### src/rtl/mod_det.sv
`default_nettype none
// ============================================================================
// Module : mod_det
// Brief  : Sequential signed 2x2 / 3x3 determinant of 8-bit elements, one micro-step per cycle
//          on a shared 8x8 multiplier and 8-bit add/sub; result wraps to 8 bits.
// Rev    : 1.0
// ============================================================================
module mod_det (
  input  logic        clk,
  input  logic        rst,
  input  logic        start,
  input  logic        tamanho,
  input  logic [71:0] matriz_in,
  output logic        busy,
  output logic        done,
  output logic [7:0]  resultado,
  output logic        flag_overflow
);

  typedef enum logic [1:0] {
    ST_IDLE = 2'd0,
    ST_CALC = 2'd1,
    ST_DONE = 2'd2
  } state_t;

  state_t      state_q, state_d;
  logic [71:0] mat_q, mat_d;
  logic        size_q, size_d;
  logic [1:0]  k_q, k_d;
  logic [2:0]  phase_q, phase_d;
  logic [7:0]  x_q, x_d;
  logic [7:0]  y_q, y_d;
  logic [7:0]  minor_q, minor_d;
  logic [7:0]  t_q, t_d;
  logic [7:0]  acc_q, acc_d;
  logic [7:0]  res_q, res_d;
  logic        ovf_q, ovf_d;

  logic signed [7:0] m00, m01, m02, m10, m11, m12, m20, m21, m22;

  assign m00 = mat_q[7:0];
  assign m01 = mat_q[15:8];
  assign m02 = mat_q[23:16];
  assign m10 = mat_q[31:24];
  assign m11 = mat_q[39:32];
  assign m12 = mat_q[47:40];
  assign m20 = mat_q[55:48];
  assign m21 = mat_q[63:56];
  assign m22 = mat_q[71:64];

  // Minor operands (a*d - b*c) and the row-0 cofactor element; 2x2 mode reuses the k=0 slots.
  logic signed [7:0] op_a, op_b, op_c, op_d, row0;

  always_comb begin
    op_a = m00;
    op_d = m11;
    op_b = m01;
    op_c = m10;
    row0 = m00;
    if (size_q) begin
      case (k_q)
        2'd0:    begin op_a = m11; op_d = m22; op_b = m12; op_c = m21; row0 = m00; end
        2'd1:    begin op_a = m10; op_d = m22; op_b = m12; op_c = m20; row0 = m01; end
        default: begin op_a = m10; op_d = m21; op_b = m11; op_c = m20; row0 = m02; end
      endcase
    end
  end

  logic signed [7:0]  mul_a, mul_b;
  logic signed [15:0] prod;
  logic               prod_ovf;
  logic [7:0]         add_a, add_b, add_b_eff, sum;
  logic               add_sub, add_ovf;
  logic               is_last;

  always_comb begin
    mul_a   = op_a;
    mul_b   = op_d;
    add_a   = x_q;
    add_b   = y_q;
    add_sub = 1'b1;
    case (phase_q)
      3'd1:    begin mul_a = op_b; mul_b = op_c; end
      3'd3:    begin mul_a = row0; mul_b = minor_q; end
      3'd4:    begin add_a = acc_q; add_b = t_q; add_sub = (k_q == 2'd1); end
      default: ;
    endcase
  end

  assign prod     = mul_a * mul_b;
  assign prod_ovf = (prod > 16'sd127) || (prod < -16'sd128);

  // Subtraction as a + ~b + 1, so overflow is the usual same-sign-in / different-sign-out test.
  assign add_b_eff = add_sub ? ~add_b : add_b;
  assign sum       = add_a + add_b_eff + {7'd0, add_sub};
  assign add_ovf   = (add_a[7] == add_b_eff[7]) && (sum[7] != add_a[7]);

  assign is_last = size_q ? ((k_q == 2'd2) && (phase_q == 3'd4)) : (phase_q == 3'd2);

  always_comb begin
    state_d = state_q;
    mat_d   = mat_q;
    size_d  = size_q;
    k_d     = k_q;
    phase_d = phase_q;
    x_d     = x_q;
    y_d     = y_q;
    minor_d = minor_q;
    t_d     = t_q;
    acc_d   = acc_q;
    res_d   = res_q;
    ovf_d   = ovf_q;
    case (state_q)
      ST_IDLE: begin
        if (start) begin
          state_d = ST_CALC;
          mat_d   = matriz_in;
          size_d  = tamanho;
          k_d     = 2'd0;
          phase_d = 3'd0;
          x_d     = 8'd0;
          y_d     = 8'd0;
          minor_d = 8'd0;
          t_d     = 8'd0;
          acc_d   = 8'd0;
          ovf_d   = 1'b0;
        end
      end
      ST_CALC: begin
        case (phase_q)
          3'd0: begin x_d = prod[7:0]; ovf_d = ovf_q | prod_ovf; end
          3'd1: begin y_d = prod[7:0]; ovf_d = ovf_q | prod_ovf; end
          3'd2: begin
            ovf_d = ovf_q | add_ovf;
            if (size_q) begin
              minor_d = sum;
            end else begin
              acc_d = sum;
              res_d = sum;
            end
          end
          3'd3: begin t_d = prod[7:0]; ovf_d = ovf_q | prod_ovf; end
          default: begin
            acc_d = sum;
            ovf_d = ovf_q | add_ovf;
            if (is_last) res_d = sum;
          end
        endcase
        if (is_last) begin
          state_d = ST_DONE;
        end else if (size_q && (phase_q == 3'd4)) begin
          phase_d = 3'd0;
          k_d     = k_q + 2'd1;
        end else begin
          phase_d = phase_q + 3'd1;
        end
      end
      ST_DONE: state_d = ST_IDLE;
      default: state_d = ST_IDLE;
    endcase
  end

  always_ff @(posedge clk) begin
    if (rst) begin
      state_q <= ST_IDLE;
      mat_q   <= 72'd0;
      size_q  <= 1'b0;
      k_q     <= 2'd0;
      phase_q <= 3'd0;
      x_q     <= 8'd0;
      y_q     <= 8'd0;
      minor_q <= 8'd0;
      t_q     <= 8'd0;
      acc_q   <= 8'd0;
      res_q   <= 8'd0;
      ovf_q   <= 1'b0;
    end else begin
      state_q <= state_d;
      mat_q   <= mat_d;
      size_q  <= size_d;
      k_q     <= k_d;
      phase_q <= phase_d;
      x_q     <= x_d;
      y_q     <= y_d;
      minor_q <= minor_d;
      t_q     <= t_d;
      acc_q   <= acc_d;
      res_q   <= res_d;
      ovf_q   <= ovf_d;
    end
  end

  assign busy          = (state_q == ST_CALC);
  assign done          = (state_q == ST_DONE);
  assign resultado     = res_q;
  assign flag_overflow = ovf_q;

endmodule
`default_nettype wire

### config.mk
export PLATFORM = ihp-sg13g2
export DESIGN_NAME = mod_det
export DESIGN_NICKNAME = d
export VERILOG_FILES = /design/src/rtl/mod_det.sv
export SDC_FILE = /design/constraint.sdc
export NUM_CORES = 1
export LEC_CHECK = 0
export ABC_AREA = 1
export BUFFER_PORTS_ARGS = -buffer_cell sg13g2_buf_2
export CORE_AREA = 25 25 200 203
export DETAILED_ROUTE_END_ITERATION = 7
export DIE_AREA = 0 0 225 228
export PLACE_DENSITY = 0.89
export SYNTH_ARGS = -nofsm -noshare
export SYNTH_HDL_FRONTEND = slang
export SYNTH_SLANG_ARGS = --single-unit
export TNS_END_PERCENT = 5
### constraint.sdc
create_clock -name clk -period 3.59 [get_ports clk]
set_input_delay 1.077 -clock clk [delete_from_list [all_inputs] [get_ports clk]]
set_output_delay 1.077 -clock clk [all_outputs]
set_load 0.02 [all_outputs]
# Word-level counts from Yosys, hierarchy flattened
# Index checks and enable logic that the tools add are counted.
[word_totals] word_cells=113 reg_bits=129 in_bits=76 out_inout_bits=11
[op_classes] bitwise=4 n_eq_ne=22 n_mul=1 n_reduce_logical=22 muxes=46 n_addsub=4 order_cmp=2
[op_table] cell="8-bit 2-to-1 mux" n=20
[op_table] cell="8-bit case mux with 2 select lines" n=10
[op_table] cell="16-bit by 8-bit greater-than comparator with 1-bit output (second input constant)" n=1
[op_table] cell="16-bit by 8-bit < comparator with 1-bit output (second input constant)" n=1
[op_table] cell="8-bit by 8-bit multiplier with 16-bit output" n=1
[op_table] cell="4-bit AND reduction" n=4
[op_table] cell="2-bit by 1-bit inequality test with 1-bit output (second input constant)" n=7
[op_table] cell="3-bit AND reduction" n=4
[op_table] cell="2-bit 2-to-1 mux" n=5
[op_table] cell="3-bit 2-to-1 mux" n=3
[op_table] cell="8-bit by 1-bit adder with 8-bit output" n=1
[op_table] cell="8-bit adder" n=1
[op_table] cell="2-bit inequality test (second input constant)" n=4
[op_table] cell="8-bit NOT" n=1
[op_table] cell="2-bit case mux with 2 select lines" n=2
[op_table] cell="3-bit by 2-bit equality test with 1-bit output (second input constant)" n=2
[op_table] cell="3-bit case mux with 2 select lines" n=1
[op_table] cell="2-bit AND reduction" n=3
[op_table] cell="2-bit by 1-bit equality test with 1-bit output (second input constant)" n=2
[op_table] cell="2-bit equality test (second input constant)" n=2
[op_table] cell="2-bit zero test" n=2
[op_table] cell="1-bit 2-to-1 mux" n=4
[op_table] cell="2-bit nonzero test" n=2
[op_table] cell="3-bit by 1-bit adder with 3-bit output (second input constant)" n=1
[op_table] cell="14 further kinds" n=17

# Depth between registers and ports, before layout
# Gate-level depths: netlist of run 1.
[depth] depth_word=11 mapped_depth=42 depth_no_buf=40

# Least setup slack after synthesis of run 1
# OpenSTA, ideal clock, no wires.
[synth_timing] path_kind="register to register" from="register k_q[1]" to="register ovf_q, in the netlist flag_overflow" slack_ns=0.747 path_buffers=3 setup_time_ns=0.122 synth_period_minus_slack_ns=2.843 required_ns=3.468 t_arrival_ns=2.722 path_stages_with_launch=32 path_cell_list="dfrbpq_1 > buf_8 > nor2_2 > buf_8 > buf_8 > a21oi_1 > nand2_1 > nand2_1 > nand2b_1 > nor2_1 > nand2_1 > xnor2_1 > xnor2_1 > xnor2_1 > xor2_1 > xnor2_1 > xnor2_1 > nand2b_1 > nand3_1 > and2_1 > xnor2_1 > nand2_2 > nand3_1 > nand2_2 > nand2_2 > nand2_1 > nand2_1 > nand2_2 > nor2b_2 > nand2_2 > nand2_2 > a21oi_2"
[synth_between] elab_chain_cells=11 word_cells_on_any_way=30 cone_classes="add/sub (2); mul (1); order compare (2); eq/ne (3); mux (16); bitwise (2); reduce/logical (4)"
[synth_lines] item="from (decl)" line="29" text="logic [1:0] k_q, k_d;"
[synth_lines] item="from (signal assigned)" line="181" text="k_q <= k_d;"
[synth_lines] item="2-bit by 1-bit equality test with 1-bit output / 2-bit zero test (equally long branches)" line="61, 85"
[synth_lines] item="2-bit OR reduction (no line)"
[synth_lines] item="8-bit 2-to-1 mux" line="61" text="case (k_q)"
[synth_lines] item="8-bit 2-to-1 mux" line="60" text="if (size_q) begin"
[synth_lines] item="8-bit case mux with 2 select lines" line="82" text="case (phase_q)"
[synth_lines] item="8-bit by 8-bit multiplier with 16-bit output" line="90" text="assign prod = mul_a * mul_b;"
[synth_lines] item="16-bit by 8-bit greater-than comparator with 1-bit output / 16-bit by 8-bit < comparator with 1-bit output (equally long branches)" line="91" text="assign prod_ovf = (prod > 16'sd127) || (prod < -16'sd128);"
[synth_lines] item="1-bit logical OR" line="91"
[synth_lines] item="1-bit OR" line="131, 132, 142"
[synth_lines] item="1-bit 2-to-1 mux *"
[synth_lines] item="1-bit case mux with 2 select lines *" line="113" text="case (state_q)"
[synth_lines] item="to (signal assigned)" line="189" text="ovf_q <= ovf_d;"
[synth_lines] item="to (decl)" line="37" text="logic ovf_q, ovf_d;"
# Mark *: on every way between the ends. The rest lies on a longest branch, timed or not.
# A chain may end at the register's enable or synchronous reset.

# Worst setup path in the final report of run 1
[layout_timing] from="register k_q[0]" to="register ovf_q, in the netlist flag_overflow"
# The elaborated chain is that of the path after synthesis.

==> metrics.md, run 1 <==
| Metric | Value |
|---|---|
| Flop pwr share | 0.415 |
| CTS tree | built |
| Number of global-route vias before repair | 9897 |
| Cell area after layout | roughly 0.022 mm2 |
| Drt initial violations | 890 |
| Site row count | 46 |
| Clk Latency, worst-skew pair | 370 ps |
| DRC violations left | 0 |
| Metal2 wire length | 20.3 mm |
| Worst-Margin Slew | 403 ps |
| Max FO, Critical Path | 6 |
| Synthesized netlist cell count | 1451 |
| Slew headroom | 0.839 |
| Worst r2r src | k_q[0] |
| Most frequent cells in the layout | nand2_1 (256), a21oi_1 (180), o21ai_1 (170) |
| Hold wc startpoint | mat_q[66] |
| Root buffer cell | buf_8 |
| CTS sink cnt | ~130 |
| Final GP Congestion | between 0.5 and 0.6 |
| Worst min path class | reg2reg |
| Clock network power share | 0.358 |
| Most Frequent Cell on Critical Path | nand2_2 |
| Failing checks | max-fanout violations |
| Max-cap violations | 0 |
| DR pass1 iterations | 5 |
| Syn_area_per_cell | 12.4 um2 |
| CP max stage cell | dfrbpq_1 |
| Yosys top cell by area | dfrbpq_1 |
| Final hold viol count | 0 |
| Crit path to | flag_overflow |
| Most common cell after layout, fill and taps aside | nand2_1 |
| Crit path launch type | flop |
| Chip Height | 228 um |
| Clk slew on worst S/H paths | approximately 20 ps |
| Initial Util | 0.596 |
| Share of the synthesized area in the top cell type | 0.350 |
| Area Growth Syn to Fin | 19.7% |
| Reg-to-reg endpoint | flag_overflow |
| Input/output buffers | 86 |
| Metal3 wire len | approximately 17 mm |
| Crit Path Category | reg2reg |
| Worst path max stage delay | 230 ps |
| Nets | 1852 |
| CTS Buf Count | 49 |
| Ys flop type | dfrbpq_1 |
| Initial antenna violation count | 0 |
| DR vias/cell | between 5 and 6 |
| Arr. time, crit path | 3650 ps |
| Skew final | just over 9 ps |
| N_taps | 0 |
| Fin cells | 1775 |
| Req. time, crit path | 3840 ps |
| Post-place instance area | around 0.020 mm2 |
| Sequential share of the synthesized area | 0.350 |
| Largest net degree at the start of global routing | 17 |
| Max Freq | 294 MHz |
| Die area | 0.0513 mm2 |
| #FFs+latches synth | 129 |
| Placed Instances | 1681 |
| I/O Pins | 87 |
| Setup crit end kind | flop |
| Power share of the combinational group | 0.227 |
| Area of the mapped netlist | 0.0181 mm2 |
| Hold WS | 297 ps |
| Maximum clock path buffer count | 3 |
| Reg-to-reg slack, setup | 190 ps |
| Cells on worst reg2reg path | 29 |
| Hpwl dp | around 32 mm |
| Peak supply drop | roughly 0.0048 V |
| Share of layout cells above drive strength 1 | 0.140 |
| Final worst-path cycle share | 0.947 |
| Pwr/cell area | 241 mW/mm2 |
| Slew Viols, Final | 0 |
| ANT cells | 0 |
| DR WL/cell | 23.0 um |
| Setup Viol. Count Final | 0 |
| Period minus WS final | 3400 ps |
| Global route overflow | 0 |
| Top cells by area, synth | dfrbpq_1 (35%), nand2_1 (11%), a21oi_1 (9.0%) |
| Drt total wl | 40.9 mm |
| First-pass GRT wire length | 62.6 mm |
| Core Region | between 0.03 and 0.04 mm2 |
| H-tree depth | 5 |
| Pint | 3.89 mW |
| DRT antenna net count | 0 |
| Outcome | finished, violations left |
| Hold buffer count at cts | 0 |
| CP Launch Point | k_q[0] |
| Via count | 10400 |
| Gr usage total | 0.103 |
| Post-synth cell types | 33 |
| Pwr Total | about 5.2 mW |
| Max-fanout violation count | 1 |
| Yosys warning count | 1 |
| Metal4 Wirelength | just over 3 mm |
| Sw power | 1.32 mW |
| Sw Share | 0.253 |
| Leakage | 687 nW |
| Die Width | 225 um |
-- per-stage QoR --
step / utilization / worst slack [ps] / setup TNS [ps]
detailed placement: 0.648 / 89.1 / 0
CTS: 0.697 / 61.1 / 0
global route: 0.714 / -59.8 / -59.8
floorplan: - / 747 / 0
finish: 0.714 / 189 / 0
global placement: 0.648 / 237 / 0
-- layer usage --
layer,track usage,vias up,share of wire
Metal5,0,-,0.0018
Metal4,0.00482,14,0.076
Metal3,0.162,538,0.43
Metal2,0.255,4589,0.50
Metal1,-,5292,-
-- cells in the mapped netlist (4+ instances only) --
| master | n |
|---|---|
| nand2_1 | 263 |
| a21oi_1 | 180 |
| o21ai_1 | 170 |
| inv_1 | 164 |
| dfrbpq_1 | 129 |
| nand3_1 | 88 |
| nor2_1 | 85 |
| xnor2_1 | 70 |
| nand2b_1 | 46 |
| buf_1 | 40 |
| nand2_2 | 34 |
| xor2_1 | 34 |
| nor2b_1 | 25 |
| a21o_1 | 15 |
| and2_1 | 15 |
| buf_8 | 12 |
| buf_2 | 11 |
| a21oi_2 | 9 |
| buf_4 | 9 |
| nor2_2 | 9 |
| a22oi_1 | 8 |
| inv_2 | 8 |
| inv_4 | 5 |
| a221oi_1 | 4 |
-- critical path, delay by kind of cell (launching register included) --
family                    cells  cell delay, ps
and+or+nand+nor              16            1520
AOI/OAI and AO/OA             4             380
xor gates and xnor gates      5             760
buffers and inverters         4             420
DFF                           1             230
-- kinds of logic (layout without fill, tap and decap cells) --
family / after synthesis / count (layout) / share of synthesized area
and+or+nand+nor: 581 / 581 / 0.263
DFF: 129 / 129 / 0.350
other: 1 / 129 / 0.000402
AOI/OAI and AO/OA: 386 / 386 / 0.202
xor gates and xnor gates: 104 / 104 / 0.0836
buffers and inverters: 250 / 446 / 0.101
-- how the worst min path moves through the flow --
stage	end	slack (ps)	cells past startpoint
3_3_place_gp	resultado[0]	280	2
6_report	mat_q[66]	300	2
2_1_floorplan	mat_q[40]	270	2
4_1_cts	mat_q[66]	300	2
3_5_place_dp	resultado[0]	290	2
5_1_grt	mat_q[64]	310	2
-- sequential cells by signal, indices dropped and copies added (netlist names) --
| name | cells |
|---|---|
| acc_q | 8 |
| flag_overflow | 1 |
| k_q | 2 |
| mat_q | 72 |
| minor_q | 8 |
| phase_q | 3 |
| resultado | 8 |
| size_q | 1 |
| state_q | 2 |
| t_q | 8 |
| x_q | 8 |
| y_q | 8 |
-- final cells by class --
class | count | area [um2]
multi-input combinational | 1071 | 9980
fill | 1415 | 8680
sequential | 129 | 6330
timing repair buffer | 218 | 1850
clock buffer | 49 | 1500
inverter | 178 | 1020
tie | 129 | 936
clock inverter | 1 | 5.44
-- power by group through the flow --
stage / sequential (mW) / combinational (mW) / clock [mW]
floorplan: 2.15 / 0.902 / 0
global placement: 2.17 / 1.07 / 0
detailed placement: 2.17 / 1.12 / 0
CTS: 2.16 / 1.13 / 1.87
global route: 2.17 / 1.30 / 1.95
finish: 2.16 / 1.18 / 1.86
-- timing repair --
action                     in CTS  in global routing
setup endpoints to repair       0                  1
gates resized for setup         0                 37
hold endpoints to repair        0                  0
setup buffers                   0                 44
No activity file was read; power rests on OpenSTA's default activity.
==> run 2: changes to the inputs <==
--- a/config.mk
+++ b/config.mk
@@ -7,10 +7,10 @@
 export LEC_CHECK = 0
 export ABC_AREA = 1
 export BUFFER_PORTS_ARGS = -buffer_cell sg13g2_buf_2
-export CORE_AREA = 25 25 200 203
+export CORE_AREA = 25 25 197 200
 export DETAILED_ROUTE_END_ITERATION = 7
-export DIE_AREA = 0 0 225 228
-export PLACE_DENSITY = 0.89
+export DIE_AREA = 0 0 222 225
+export PLACE_DENSITY = 0.92
 export SYNTH_ARGS = -nofsm -noshare
 export SYNTH_HDL_FRONTEND = slang
 export SYNTH_SLANG_ARGS = --single-unit
==> run 2 against run 1 <==
The run still ends with max-fanout violations unresolved. Die area shrank 2.6%. Largest cell class unchanged. Register-to-register slack worse by 30 ps. Maximum frequency fell by 0.87%. Sequential share of layout area down 0.16 points. Highest routed layer unchanged. Cell area increased by 0.55%. Via count grew 4.8%. Wire length is 6.7% higher. Critical path depth down 1.
==> metrics.md, run 2 (synthesized netlist as in run 1, its figures left out) <==
| Metric | Value |
|---|---|
| DR vias/cell | about 6.1 |
| Nets | 1864 |
| Final GP Congestion | roughly 0.52 |
| CTS Buf Count | 49 |
| Site row count | 45 |
| Hold WS | 303 ps |
| DR WL/cell | 24.4 um |
| Hpwl dp | 31.8 mm |
| Worst r2r src | phase_q[0] |
| Total area of sequential cells | approximately 0.0063 mm2 |
| Most common cell after layout, fill and taps aside | nand2_1 |
| CP max stage cell | dfrbpq_2 |
| H-tree depth | 5 |
| Hold wc startpoint | resultado[1] |
| Final Core Density | 0.746 |
| Top cell family by delay on the critical path | simple AND/OR/NAND/NOR gates |
| Worst min path class | reg2reg |
| Setup Viol. Count Final | 0 |
| Metal2 wire length | 21.5 mm |
| Maximum clock path buffer count | 3 |
| Drt initial violations | roughly 920 |
| Pwr/cell area | 242 mW/mm2 |
| Fillers | 1218 |
| Global route overflow | 0 |
| Setup crit end kind | flop |
| Crit Path Category | reg2reg |
| Max reg flops | approximately 70 |
| Failing checks | max-fanout violations |
| Initial antenna violation count | 0 |
| Hold Crit Depth | 2 |
| Area occupied by multi-input gates | 0.0100 mm2 |
| Die area | ~0.050 mm2 |
| DRC violations left | 0 |
| First-pass GRT wire length | about 65 mm |
| Core Region | 0.0291 mm2 |
| Max Freq | 291 MHz |
| Clk slew on worst S/H paths | 30 ps |
| Gr usage total | 0.111 |
| Slew headroom | 0.849 |
| Worst-Margin Slew | between 300 and 400 ps |
| Die Width | 222 um |
| Hold buffer count at cts | 0 |
| Via count | 10900 |
| CTS sink cnt | 129 |
| Skew final | 13.1 ps |
| Arr. time, crit path | 3680 ps |
| Max-fanout violation count | 1 |
| Outcome | finished, violations left |
| Max FO, Critical Path | 7 |
| Input/output buffers | 86 |
| Most Frequent Cell on Critical Path | nand2_1 |
| Metal3 wire len | ~18 mm |
| Most frequent cells in the layout | nand2_1 (257), a21oi_1 (178), o21ai_1 (170) |
| Chip Height | 225 um |
| Crit path launch type | flop |
| Final worst-path cycle share | 0.956 |
| ANT cells | 0 |
| Reg-to-reg slack, setup | 160 ps |
| Final hold viol count | 0 |
| WP buf/inv | 3 |
| Cells on worst reg2reg path | 28 |
| Initial Util | 0.620 |
| Biggest register | mat_q |
| Root buffer cell | buf_8 |
| Worst path max stage delay | 220 ps |
| DRT antenna net count | 0 |
| CTS tree | built |
| Slew Viols, Final | 0 |
| Period minus WS final | 3430 ps |
| Number of global-route vias before repair | 9966 |
| Reg-to-reg endpoint | flag_overflow |
| Leakage | 628 nW |
| Hold path endpoint | resultado[1] |
| Clk Latency, worst-skew pair | ~380 ps |
| Metal4 Wirelength | between 4 and 5 mm |
| Peak supply drop | 0.0128 V |
| N_taps | 0 |
| I/O Pins | 87 |
| Area Growth Syn to Fin | 20.3% |
| Largest net degree at the start of global routing | 17 |
| Max-cap violations | 0 |
| DR pass1 iterations | 5 |
| Req. time, crit path | 3840 ps |
| Pwr Total | roughly 5.3 mW |
| CP Launch Point | phase_q[0] |
| Share of layout cells above drive strength 1 | 0.142 |
| Drt total wl | 43.6 mm |
run 2: cell types whose count changed in the layout (fill, tap and decap cells not counted), moves of 2 or more:
cell	delta
a21oi_1	-2
a21oi_2	+2
buf_1	+10
buf_2	+3
buf_4	-3
buf_8	+2
run 2: area by class of cell:
class / count / share of cell area
sequential: 129 / 0.291
timing repair buffer: 230 / 0.0896
multi-input combinational: 1071 / 0.460
tie: 129 / 0.0431
inverter: 178 / 0.0471
clock buffer: 49 / 0.0692
clock inverter: 1 / 0.000250
run 2: worst max-delay path by stage:
stage	endpoint	depth (start not counted)	slack [ps]
2_1_floorplan	flag_overflow	31	750
6_report	flag_overflow	28	160
3_5_place_dp	flag_overflow	33	40
5_1_grt	flag_overflow	37	-70
4_1_cts	flag_overflow	33	10
3_3_place_gp	flag_overflow	31	170
run 2: tightest hold or removal path, stage by stage (launching register included):
cell      delay [ps]
dfrbpq_1         170
nand3_1           40
o21ai_1           50
run 2: report_power, final:
part / internal (mW) / total, mW / switching [mW]
sequential: 2.10 / 2.16 / 0.0581
combinational: 0.483 / 1.22 / 0.740
clock: 1.32 / 1.89 / 0.565
total: 3.91 / 5.27 / 1.36
run 2: what timing repair did:
action                     CTS  global route
pin swaps                    0            33
setup buffers                1            52
setup endpoints to repair    1             1
resized for setup            1            38
run 2: per-layer routing:
metal | track usage | vias up | part of all wire
Metal1 | - | 5333 | -
Metal4 | 0.00556 | 32 | 0.096
Metal2 | 0.281 | 4874 | 0.49
Metal5 | 0 | - | 0.0037
Metal3 | 0.168 | 699 | 0.41
run 2: through the flow:
step,std cells,cell area [um2],TNS (ps),setup slack (ps)
2_1_floorplan,1579,19000,0,747
3_3_place_gp,1684,19600,0,168
3_5_place_dp,1684,19600,0,35.0
4_1_cts,1735,21200,0,10.5
5_1_grt,1787,21700,-72.1,-72.1
6_report,1787,21700,0,159
